--- src/rtl/dpsf_fifo_ce.sv ---
// Parametrised single-clock FIFO with registered or first-word-fall-through
// read, programmable almost flags, synchronous clear and sticky error flags.
module dpsf_fifo_ce #(
    parameter int pWidth = 16,
    parameter int pAddr  = 4,
    parameter int pFWFT  = 0,
    parameter int pAFLvl = 12,
    parameter int pAELvl = 4
) (
    input  logic              Clk,
    input  logic              nRst,
    input  logic              Clr,
    input  logic              WE,
    input  logic              RE,
    input  logic [pWidth-1:0] DI,
    output logic [pWidth-1:0] DO,
    output logic              FF,
    output logic              EF,
    output logic              HF,
    output logic              AF,
    output logic              AE,
    output logic              OVF,
    output logic              UNF,
    output logic [pAddr:0]    Cnt
);

    localparam int DEPTH = 1 << pAddr;
    localparam logic [pAddr:0] FULL_C = (pAddr+1)'(DEPTH);
    localparam logic [pAddr:0] HALF_C = (pAddr+1)'(DEPTH / 2);
    localparam logic [pAddr:0] AF_C   = (pAddr+1)'(pAFLvl);
    localparam logic [pAddr:0] AE_C   = (pAddr+1)'(pAELvl);

    logic [pWidth-1:0] mem_q [DEPTH];
    logic [pAddr-1:0]  wa_q, wa_d;
    logic [pAddr-1:0]  ra_q, ra_d;
    logic [pAddr:0]    cnt_q, cnt_d;
    logic              ovf_q, ovf_d;
    logic              unf_q, unf_d;
    logic              rd, wr;

    assign FF  = (cnt_q == FULL_C);
    assign EF  = (cnt_q == '0);
    assign HF  = (cnt_q >= HALF_C);
    assign AF  = (cnt_q >= AF_C);
    assign AE  = (cnt_q <= AE_C);
    assign OVF = ovf_q;
    assign UNF = unf_q;
    assign Cnt = cnt_q;

    // A full FIFO still takes a write when a read frees the slot this cycle
    assign rd = RE & ~EF;
    assign wr = WE & (~FF | rd);

    always_comb begin
        wa_d  = wa_q;
        ra_d  = ra_q;
        cnt_d = cnt_q;
        ovf_d = ovf_q;
        unf_d = unf_q;
        if (Clr) begin
            wa_d  = '0;
            ra_d  = '0;
            cnt_d = '0;
            ovf_d = 1'b0;
            unf_d = 1'b0;
        end else begin
            if (wr) wa_d = wa_q + 1'b1;
            if (rd) ra_d = ra_q + 1'b1;
            if (wr && !rd) cnt_d = cnt_q + 1'b1;
            if (rd && !wr) cnt_d = cnt_q - 1'b1;
            ovf_d = ovf_q | (WE & FF & ~rd);
            unf_d = unf_q | (RE & EF);
        end
    end

    always_ff @(posedge Clk or negedge nRst) begin
        if (!nRst) begin
            wa_q  <= '0;
            ra_q  <= '0;
            cnt_q <= '0;
            ovf_q <= 1'b0;
            unf_q <= 1'b0;
        end else begin
            wa_q  <= wa_d;
            ra_q  <= ra_d;
            cnt_q <= cnt_d;
            ovf_q <= ovf_d;
            unf_q <= unf_d;
        end
    end

    // Storage is not reset; a write racing an asserted reset is dropped
    always_ff @(posedge Clk) begin
        if (nRst && !Clr && wr) mem_q[wa_q] <= DI;
    end

    generate
        if (pFWFT == 0) begin : g_reg_rd
            logic [pWidth-1:0] do_q;
            always_ff @(posedge Clk or negedge nRst) begin
                if (!nRst) begin
                    do_q <= '0;
                end else if (Clr) begin
                    do_q <= '0;
                end else if (rd) begin
                    do_q <= mem_q[ra_q];
                end
            end
            assign DO = do_q;
        end else begin : g_fwft_rd
            assign DO = mem_q[ra_q];
        end
    endgenerate

endmodule

--- config.mk ---
export PLATFORM = asap7
export DESIGN_NAME = dpsf_fifo_ce
export DESIGN_NICKNAME = d
export VERILOG_FILES = /design/src/rtl/dpsf_fifo_ce.sv
export SDC_FILE = /design/constraint.sdc
export NUM_CORES = 1
export LEC_CHECK = 0
export BUFFER_PORTS_ARGS = -buffer_cell BUFx2_ASAP7_75t_R
export CAP_MARGIN = 5
export CORE_UTILIZATION = 56
export CORNER = TC
export CTS_CLUSTER_DIAMETER = 40
export DETAILED_ROUTE_END_ITERATION = 10
export PLACE_DENSITY = 0.86
export RECOVER_POWER = 25
export SLEW_MARGIN = 20
export SYNTH_ARGS = -nofsm -noshare
export SYNTH_HDL_FRONTEND = slang
export SYNTH_SLANG_ARGS = --single-unit
--- constraint.sdc ---
# times in ps, capacitances in fF
create_clock -name Clk -period 398 [get_ports Clk]
set_input_delay 79.6 -clock Clk [delete_from_list [all_inputs] [get_ports Clk]]
set_output_delay 79.6 -clock Clk [all_outputs]
set_load 1 [all_outputs]
==> metrics.yaml, run 1 <==
status: "finished, final reports clean"
cts_max_level: 2
drt-total-wl_um: 3908
vias_per_cell: 7.817
clockRootBuffer: "BUFx4"
maxSlewHeadroom_pct: 35.79
syn_area_per_cell_sq_um: 0.1321
clk_pin_slew_ps: 15
report.final.slew_viol_count: 0
synth_area_leaders: "DFFHQNx1 (38%), NAND2x1 (19%), OA21x2 (14%), DFFASRHQNx1 (6.0%), OA211x2 (5.2%)"
m2_length_um: 1387
remaining_drc_errors: 0
synth.distinct_cells: 41
cts.sinks: 287
place_area_sq_um: 200.4
grt_overflow_total: 0
grt_pass1_vias: 11940
irDropWorstVdd_mv: 4.278
hp-class: "input pin to register"
clk_path_buf_depth: 3
nets: 1558
syn_inst: 1493
synth_area_leader_cell: "DFFHQNx1"
synth_seq_cells: 287
ioPinCount: 49
dieArea_sq_um: 431.2
wl_m4_um: 506
rows: 69
track_usage_pct: 10.85
drv_cap: 0
fmax_mhz: 2627
coreArea_sq_um: 349.1
synth_common_cells: "NAND2x1 (432), OA21x2 (268), DFFHQNx1 (256), INVx1 (122), OA211x2 (88)"
syn-cell-area_sq_um: 197.2
r2r_cells: 6
hold_depth: 2
clock_skew_ps: 6.529
setup_viol: 0
worstSetupStartpointType: "register"
powerDensity_nw_per_um2: 12150
required_ps: 483
fin_crit_ps: 380.7
cts_buffers: 34
num_vias: 13270
antenna_left: 0
drt_iter0_markers: 333
async_flop_share_pct: 10.80
final_cell_area_sq_um: 208.9
portBuffers: 48
clk_latency_ps: 94
critPathArrivalTime_ps: 465
worstMarginPinSlew_ps: 205.5
gp_routability_congestion: 0.5708
rsz0062_at_grt: "no"
synthMostInstantiatedCell: "NAND2x1"
area_growth_pct: 5.899
die_width_um: 20.77
ys.flop_type: "DFFHQNx1"
antenna_cells: 0
finalHoldViolCount: 0
cts_resized: 0
initial_utilization_pct: 56.50
wire_per_inst_um: 2.303
grt_max_degree: 65
m3_length_um: 1911
critPathKind: "register to register"
fillers: 1696
dr.pass1.iters: 4
yosysWarnings: 1
synth_top_area_share_pct: 37.85
fin_setup_tns_ps: 0
crit_fanout: 58
dp_hpwl_um: 2376
die_h_um: 20.77
synth_seq_area_share_pct: 43.81
leakagePower_nw: 200.2
grt_pass1_wl_um: 6116
drive_above_1_share_pct: 37.08
power.total_mw: 2.538
cts_tree: "done"
min_period_over_period_pct: 95.66
endpoint_kind: "register"
[final cells by class]
| cell class | count | area, sq um | share of cell area [%] |
|---|---|---|---|
| Sequential cell | 287 | 86.40 | 41.37 |
| Timing Repair Buffer | 100 | 8.354 | 4.000 |
| Clock buffer | 59 | 8.617 | 4.126 |
| Clock inverter | 1 | 0.07290 | 0.03490 |
| Multi-Input combinational cell | 956 | 94.49 | 45.24 |
| Tie cell | 31 | 1.356 | 0.6492 |
| Tap cell | 138 | 4.024 | 1.927 |
| Inverter | 125 | 5.540 | 2.653 |
[kinds of logic (layout without fill, tap and decap cells)]
kind of cell | count (synthesis) | count (layout) | synth area share [%]
xor+xnor | 4 | 4 | 0.3327
buf+inv | 249 | 285 | 8.280
compound gates | 416 | 416 | 23.18
simple gates | 534 | 534 | 24.17
other cells | 1 | 31 | 0.02218
fa+ha+maj | 2 | 2 | 0.2070
flops | 287 | 287 | 43.81
[flip-flops by register name (all words and copies together), names as in the netlist]
signal / flops
Cnt: 5
DO: 16
OVF: 1
ra_q: 4
UNF: 1
mem_q: 256
wa_q: 4
[report_power, final]
part	switching, mW	total, mW	internal, mW
clock	0.301	0.701	0.400
combinational	0.406	0.751	0.345
sequential	0.0756	1.09	1.01
total	0.783	2.54	1.76
[worst max-delay path: stages (launching register included)]
cell	delay [ps]
DFFASRHQNx1	77
BUFx6f	38
BUFx3	100
NAND2x1	17
OA211x2	44
OR4x1	39
AO221x2	34
[final timing paths]
| check | start | to | slack [ps] |
|---|---|---|---|
| worst max-delay path | ra_q[0] | DO[12] | 17 |
| worst max register to register | ra_q[0] | DO[12] | 17 |
| worst min-delay path | Clr | ra_q[3] | 20 |
| max in group asynchronous | nRst | DO[13] | 327 |
| min in group asynchronous | nRst | DO[8] | 28 |
| worst min register to register | mem_q[9][13] | mem_q[9][13] | 66 |
[per-layer routing]
metal	global-route usage [%]	up-vias	share of wire, %
M7	0	-	0
M4	2.030	109	13
M6	0	0	0.026
M5	2.050	4	2.6
M2	26.37	7218	35
M1	-	5021	-
M3	22.24	913	49
[stage by stage]
| stage | utilization, % | hold WS [ps] | instances | setup slack (ps) |
|---|---|---|---|---|
| final | 59.83 | 19.67 | 1697 | 17.29 |
| after floorplan | - | 58.44 | 1523 | 1.481 |
| after CTS | 59.89 | 16.44 | 1696 | 4.883 |
| after detailed placement | 57.40 | 65.26 | 1636 | 5.184 |
| after global routing | 59.83 | 16.54 | 1697 | 5.659 |
| after global placement | 57.40 | 65.42 | 1636 | 17.00 |
[cells in the final DEF, fill, tap and decap left out, drive strengths merged, types with 3 or more instances in the layout]
cell type,instances
OR5,3
OR4,21
DFFASRHQN,31
DFFHQN,256
NOR2,7
OA211,88
OA21,268
TIEHI,31
AND4,5
AO221,10
AO33,26
AND2,10
INV,126
OAI21,6
NAND2,433
AND3,7
BUF,159
AO21,13
OR3,40
OR2,3
XNOR2,4
[timing repair]
item | in CTS | in global routing
setup buffers | 0 | 1
hold buffers | 0 | 0
endpoints found under the setup margin | 0 | 1
Power figures use the tool's default switching activity.
==> inputs of run 2 (changes only) <==
- CORE_UTILIZATION: 56 -> 58
- PLACE_DENSITY: 0.86 -> 0.85
- clock period: 398 -> 460 ps (I/O delays scaled with it)
==> run 2 against run 1 <==
- critical path type unchanged
- maximum frequency is 11% lower
- first-iteration DRC count shrank 12%
- largest power group unchanged
- critical path depth up 5
- sequential power shrank 14%
- hold slack better by 8.7 ps
- worst setup slack improved by 15 ps
- the run now ends with slew limit unresolved
- cell area fell by 0.97%
- register-to-register slack improved by 15 ps
==> metrics.yaml, run 2 (synthesis results as in run 1) <==
antenna_left: 0  # unchanged
grt_pass1_wl_um: 5977  # was 6116 um
ioPinCount: 49  # unchanged
fin_setup_tns_ps: 0  # unchanged
setup_viol: 0  # unchanged
crit_fanout: 8  # was 58
final_common_cell: "NAND2x1"  # unchanged
irDropWorstVdd_mv: 4.744  # was 4.278 mV
area_growth_pct: 4.872  # was 5.899%
wire_per_inst_um: 2.297  # was 2.303 um
remaining_drc_errors: 0  # unchanged
grt_max_degree: 133  # was 65
cts_tree: "done"  # unchanged
report.final.slew_viol_count: 8  # was 0
initial_utilization_pct: 58.34  # was 56.50%
num_vias: 13130  # was 13270
critPathKind: "register to register"  # unchanged
clk_latency_ps: 95  # was 94 ps
required_ps: 539  # was 483 ps
antenna_cells: 0  # unchanged
grt_overflow_total: 0  # unchanged
portBuffers: 48  # unchanged
clk_pin_slew_ps: 16  # was 15 ps
cts.sinks: 287  # unchanged
drive_above_1_share_pct: 36.02  # was 37.08%
status: "finished with violations"  # was finished, final reports clean
leakagePower_nw: 196.0  # was 200.2 nW
finalHoldViolCount: 0  # unchanged
cts_resized: 0  # unchanged
dp_hpwl_um: 2207  # was 2376 um
postCtsSetupBuffers: 0  # unchanged
track_usage_pct: 11.13  # was 10.85%
drv_cap: 0  # unchanged
dr.pass1.iters: 5  # was 4
worstSetupStartpointType: "register"  # unchanged
endpoint_kind: "register"  # unchanged
critPathArrivalTime_ps: 507  # was 465 ps
cts_buffers: 34  # unchanged
cts_max_level: 2  # unchanged
maxSlewHeadroom_pct: -0.3853  # was 35.79%
gp_routability_congestion: 0.5592  # was 0.5708
hp-class: "input pin to register"  # unchanged
nets: 1536  # was 1558
die_width_um: 20.44  # was 20.77 um
vias_per_cell: 7.841  # was 7.817
final_cell_mix: "NAND2x1 (432), OA21x2 (268), DFFHQNx1 (256), INVx1 (122), OA211x2 (88)"  # unchanged
rsz0062_at_grt: "no"  # unchanged
rows: 68  # was 69
drt-total-wl_um: 3846  # was 3908 um
largest_register: "mem_q"  # unchanged
coreArea_sq_um: 338.1  # was 349.1 sq um
violations: "slew limit"
powerDensity_nw_per_um2: 10580  # was 12150 nW/um^2
cts_hold_buffers: 0  # unchanged
clockRootBuffer: "BUFx4"  # unchanged
clock_skew_ps: 7.189  # was 6.529 ps
largest_reg_flops: 256  # unchanged
drt_iter0_markers: 294  # was 333
min_period_over_period_pct: 93.07  # was 95.66%
dieArea_sq_um: 417.8  # was 431.2 sq um
post-route-util_pct: 61.18  # was 59.83%
fmax_mhz: 2336  # was 2627 MHz
fin_crit_ps: 428.1  # was 380.7 ps
clk_path_buf_depth: 3  # unchanged
die_h_um: 20.44  # was 20.77 um
worstMarginPinSlew_ps: 321.2  # was 205.5 ps
grt_pass1_vias: 11640  # was 11940
[run 2: final timing paths]
kind	startpoint	to	slack, ps	depth (start not counted)
worst max register to register	Cnt[2]	Cnt[3]	32	11
worst min-delay path	Clr	wa_q[2]	28	2
worst min register to register	Cnt[1]	Cnt[1]	63	1
min in group asynchronous	nRst	Cnt[4]	42	2
worst max-delay path	Cnt[2]	Cnt[3]	32	11
max in group asynchronous	nRst	DO[11]	373	2
[run 2: area by class of cell]
class | count | area (sq um)
tie | 31 | 1.356
timing repair buffer | 78 | 6.284
inverter | 125 | 5.540
clock inverter | 1 | 0.07290
fill | 1620 | 131.2
sequential | 287 | 86.40
tap | 136 | 3.966
multi-input combinational | 956 | 94.41
clock buffer | 60 | 8.806
[run 2: metal layers]
| metal | part of all wire (%) | GRT usage (%) | vias up | wire [um] |
|---|---|---|---|---|
| M5 | 3.1 | 2.470 | 0 | 120 |
| M4 | 11 | 1.982 | 91 | 424 |
| M2 | 37 | 26.55 | 7218 | 1407 |
| M6 | 0 | 0 | 0 | 0 |
| M3 | 49 | 23.13 | 839 | 1893 |
| M7 | 0 | 0 | - | 0 |
| M1 | - | - | 4978 | - |
[run 2: through the flow]
stage	hold slack [ps]	cell area (sq um)	power (mW)	setup slack [ps]	std cells
after global routing	24.46	206.8	2.246	19.38	1674
after CTS	25.39	207.0	2.190	37.65	1674
after global placement	62.16	198.1	1.586	49.67	1613
final	28.40	206.8	2.188	31.88	1674
after detailed placement	63.27	198.1	1.593	38.75	1613
after floorplan	60.07	198.5	1.519	48.27	1523
[run 2: critical path: stages (launching register included)]
cell and delay, ps:
DFFASRHQNx1 78, AND4x1 49, NAND2x2 18, INVx3 13, OR2x2 32, NOR2x1 28
FAx1 41, INVx1 22, FAx1 45, OR3x1 27, AND5x1 41, AO21x1 17
[run 2: power breakdown]
part           switching [mW]  internal (mW)
clock network           0.260          0.354
registers              0.0672          0.874
logic                   0.344          0.288
==> inputs of run 3 (changes only) <==
- ABC_AREA: not set -> 1
- SLEW_MARGIN: 20 -> not set
==> run 3 against run 2 <==
- the run now ends clean
- sequential share of layout area decreased by 7.9 points
- count of clock-buffer cells in the layout rose by 3
- critical path depth is 2 lower
- first-iteration DRC count decreased by 35%
- combinational power increased by 31%
- worst setup slack improved by 20 ps
- critical endpoint is now mem_q[15][4]
- critical path type unchanged
- clock power grew 3.6%
- register-to-register slack better by 20 ps
- final cell count up 26%
==> metrics.yaml, run 3 <==
clock_skew_ps: 8.018  # was 7.189 ps
rsz0062_at_grt: "no"  # unchanged
synth_common_cells: "AOI21x1 (453), INVx1 (319), DFFHQNx1 (256), NOR2x1 (196), NOR3x1 (136)"  # was NAND2x1 (432), OA21x2 (268), DFFHQNx1 (256), INVx1 (122), OA211x2 (88)
grt_pass1_wl_um: 8396  # was 5977 um
synthMostInstantiatedCell: "AOI21x1"  # was NAND2x1
clockRootBuffer: "BUFx4"  # unchanged
vias_per_cell: 7.897  # was 7.841
powerDensity_nw_per_um2: 9540  # was 10580 nW/um^2
final_cell_area_sq_um: 254.9  # was 206.8 sq um
ys.flop_type: "DFFHQNx1"  # unchanged
coreArea_sq_um: 422.2  # was 338.1 sq um
setup_viol: 0  # unchanged
critPathArrivalTime_ps: 490  # was 507 ps
grt_overflow_total: 0  # unchanged
final_cell_mix: "AOI21x1 (453), INVx1 (312), DFFHQNx1 (256), NOR2x1 (197), NOR3x1 (136)"  # was NAND2x1 (432), OA21x2 (268), DFFHQNx1 (256), INVx1 (122), OA211x2 (88)
wire_per_inst_um: 2.622  # was 2.297 um
drt-total-wl_um: 5519  # was 3846 um
fin_cells: 2105  # was 1674
dr.pass1.iters: 4  # was 5
remaining_drc_errors: 0  # unchanged
setup_slack_ps: 52.22  # was 31.88 ps
die_h_um: 22.63  # was 20.44 um
cp.buffers_inverters: 1  # was 2
drv_cap: 0  # unchanged
place_inst: 2038  # was 1613
clk_path_buf_depth: 3  # unchanged
rows: 76  # was 68
drt_iter0_markers: 192  # was 294
worstSetupStartpointType: "register"  # unchanged
cts_buffers: 36  # was 34
clk_pin_slew_ps: 16  # about the same
crit_chain: "AND2x4 -> NAND2x1 -> NOR2x1 -> AOI21x1 -> NAND2x1 -> NOR2x2 -> BUFx10 -> AOI21x1 -> NOR2x2"  # was AND4x1 -> NAND2x2 -> INVx3 -> OR2x2 -> NOR2x1 -> FAx1 -> INVx1 -> FAx1 -> OR3x1 -> AND5x1 -> AO21x1
power_switching_mw: 0.8506  # was 0.6712 mW
ioPinCount: 49  # unchanged
cts_tree: "done"  # unchanged
postCtsSetupBuffers: 0  # unchanged
fin_setup_tns_ps: 0  # unchanged
synth_seq_cells: 287  # unchanged
finalHoldViolCount: 0  # unchanged
synth.distinct_cells: 32  # was 41
dieArea_sq_um: 512.1  # was 417.8 sq um
place_area_sq_um: 246.0  # was 198.1 sq um
worstMarginPinSlew_ps: 244.4  # was 321.2 ps
grt_max_degree: 97  # was 133
largest_reg_flops: 256  # unchanged
cts.sinks: 287  # unchanged
syn_area_per_cell_sq_um: 0.1290  # was 0.1321 sq um
slowest_delay_ps: 88  # was 78 ps
nets: 1948  # was 1536
syn_inst: 1914  # was 1493
dp_hpwl_um: 3391  # was 2207 um
pwr-share-clk_pct: 26.2  # was 28.1%
synth_area_leaders: "DFFHQNx1 (30%), AOI21x1 (21%), NOR3x1 (8.8%), NOR2x1 (6.9%), INVx1 (5.7%)"  # was DFFHQNx1 (38%), NAND2x1 (19%), OA21x2 (14%), DFFASRHQNx1 (6.0%), OA211x2 (5.2%)
multi_input_area_sq_um: 130.2  # was 94.41 sq um
grt_pass1_vias: 15220  # was 11640
synth_seq_area_share_pct: 35.01  # was 43.81%
yosysWarnings: 1  # unchanged
intPower_mw: 1.581  # was 1.517 mW
num_vias: 16620  # was 13130
preCtsSetupSlack_ps: 60.61  # was 38.75 ps
hp-class: "input pin to async pin"  # was input pin to register
fin_crit_ps: 407.8  # was 428.1 ps
leakagePower_nw: 209.9  # was 196.0 nW
fillers: 1952  # was 1620
seqPwrFrac_pct: 39.7  # was 43.0%
gp_routability_congestion: 0.5799  # was 0.5592
area_growth_pct: 3.267  # was 4.872%
async_flop_share_pct: 10.80  # unchanged
syn-cell-area_sq_um: 246.8  # was 197.2 sq um
status: "finished, final reports clean"  # was finished with violations
clk_latency_ps: 99  # was 95 ps
report.final.slew_viol_count: 0  # was 8
seq_area_sq_um: 86.40  # unchanged
antenna_cells: 0  # unchanged
critical-path-top-delay-family: "simple AND/OR/NAND/NOR gates"  # unchanged
swShare_pct: 34.98  # was 30.67%
post-route-util_pct: 60.37  # was 61.18%
largest_register: "mem_q"  # unchanged
irDropWorstVdd_mv: 4.472  # was 4.744 mV
cp_slowest_cell: "DFFASRHQNx1"  # unchanged
track_usage_pct: 13.06  # was 11.13%
fmax_mhz: 2452  # was 2336 MHz
crit_fanout: 64  # was 8
synth_area_leader_cell: "DFFHQNx1"  # unchanged
portBuffers: 48  # unchanged
synth_top_area_share_pct: 30.24  # was 37.85%
min_period_over_period_pct: 88.65  # was 93.07%
maxSlewHeadroom_pct: 23.62  # was -0.3853%
die_width_um: 22.63  # was 20.44 um
cts_hold_buffers: 1  # was 0
pwr-share-comb_pct: 34.1  # was 28.9%
cts_max_level: 2  # unchanged
antenna_left: 0  # unchanged
drive_above_1_share_pct: 13.62  # was 36.02%
initial_utilization_pct: 58.46  # was 58.34%
required_ps: 542  # was 539 ps
endpoint_kind: "register"  # unchanged
cts_resized: 0  # unchanged
final_common_cell: "AOI21x1"  # was NAND2x1
critPathKind: "register to register"  # unchanged
[run 3: routing by layer]
metal / GRT usage (%) / routed length (um)
M2: 28.55 / 1692
M3: 29.19 / 2915
M4: 3.191 / 784
M5: 2.104 / 118
M6: 0 / 7
M7: 0 / 0
[run 3: area by class of cell]
type                            instances  share of cell area [%]
Clock buffer                           63                   3.529
Clock inverter                          3                 0.08580
Inverter                              319                   5.526
Multi-Input combinational cell       1152                   51.08
Sequential cell                       287                   33.90
Tap cell                              152                   1.739
Tie cell                               31                  0.5320
Timing Repair Buffer                   98                   3.609
[run 3: worst paths after layout]
check	slack [ps]	to	cells after the start	startpoint
max	52	mem_q[15][4]	9	Cnt[3]
min	10	DO[13]	2	nRst
max reg2reg	52	mem_q[15][4]	9	Cnt[3]
min reg2reg	62	mem_q[14][7]	3	mem_q[14][7]
max in group asynchronous	349	DO[15]	3	nRst
min in group Clk	27	ra_q[3]	3	Clr
[run 3: cells by family after synthesis]
family | after synthesis | synth area share (%)
AO/OA/AOI/OAI | 673 | 31.01
buffers and inverters | 474 | 12.10
AND/OR/NAND/NOR | 474 | 21.51
flip-flops | 287 | 35.01
XOR/XNOR | 3 | 0.1949
adder cells (fa/ha/maj) | 2 | 0.1654
other | 1 | 0.01772
[run 3: stage by stage]
stage	total power, mW	hold slack [ps]
2_1_floorplan	1.693	60.33
3_3_place_gp	1.803	61.39
3_5_place_dp	1.819	62.12
4_1_cts	2.431	8.579
5_1_grt	2.496	6.151
6_report	2.432	10.49
[run 3: power by group through the flow]
stage	Clock, mW	Combinational, mW	Sequential (mW)
final	0.637	0.829	0.966
after CTS	0.633	0.831	0.967
after floorplan	0	0.714	0.979
after detailed placement	0	0.829	0.990
after global placement	0	0.816	0.987
after global routing	0.658	0.867	0.971
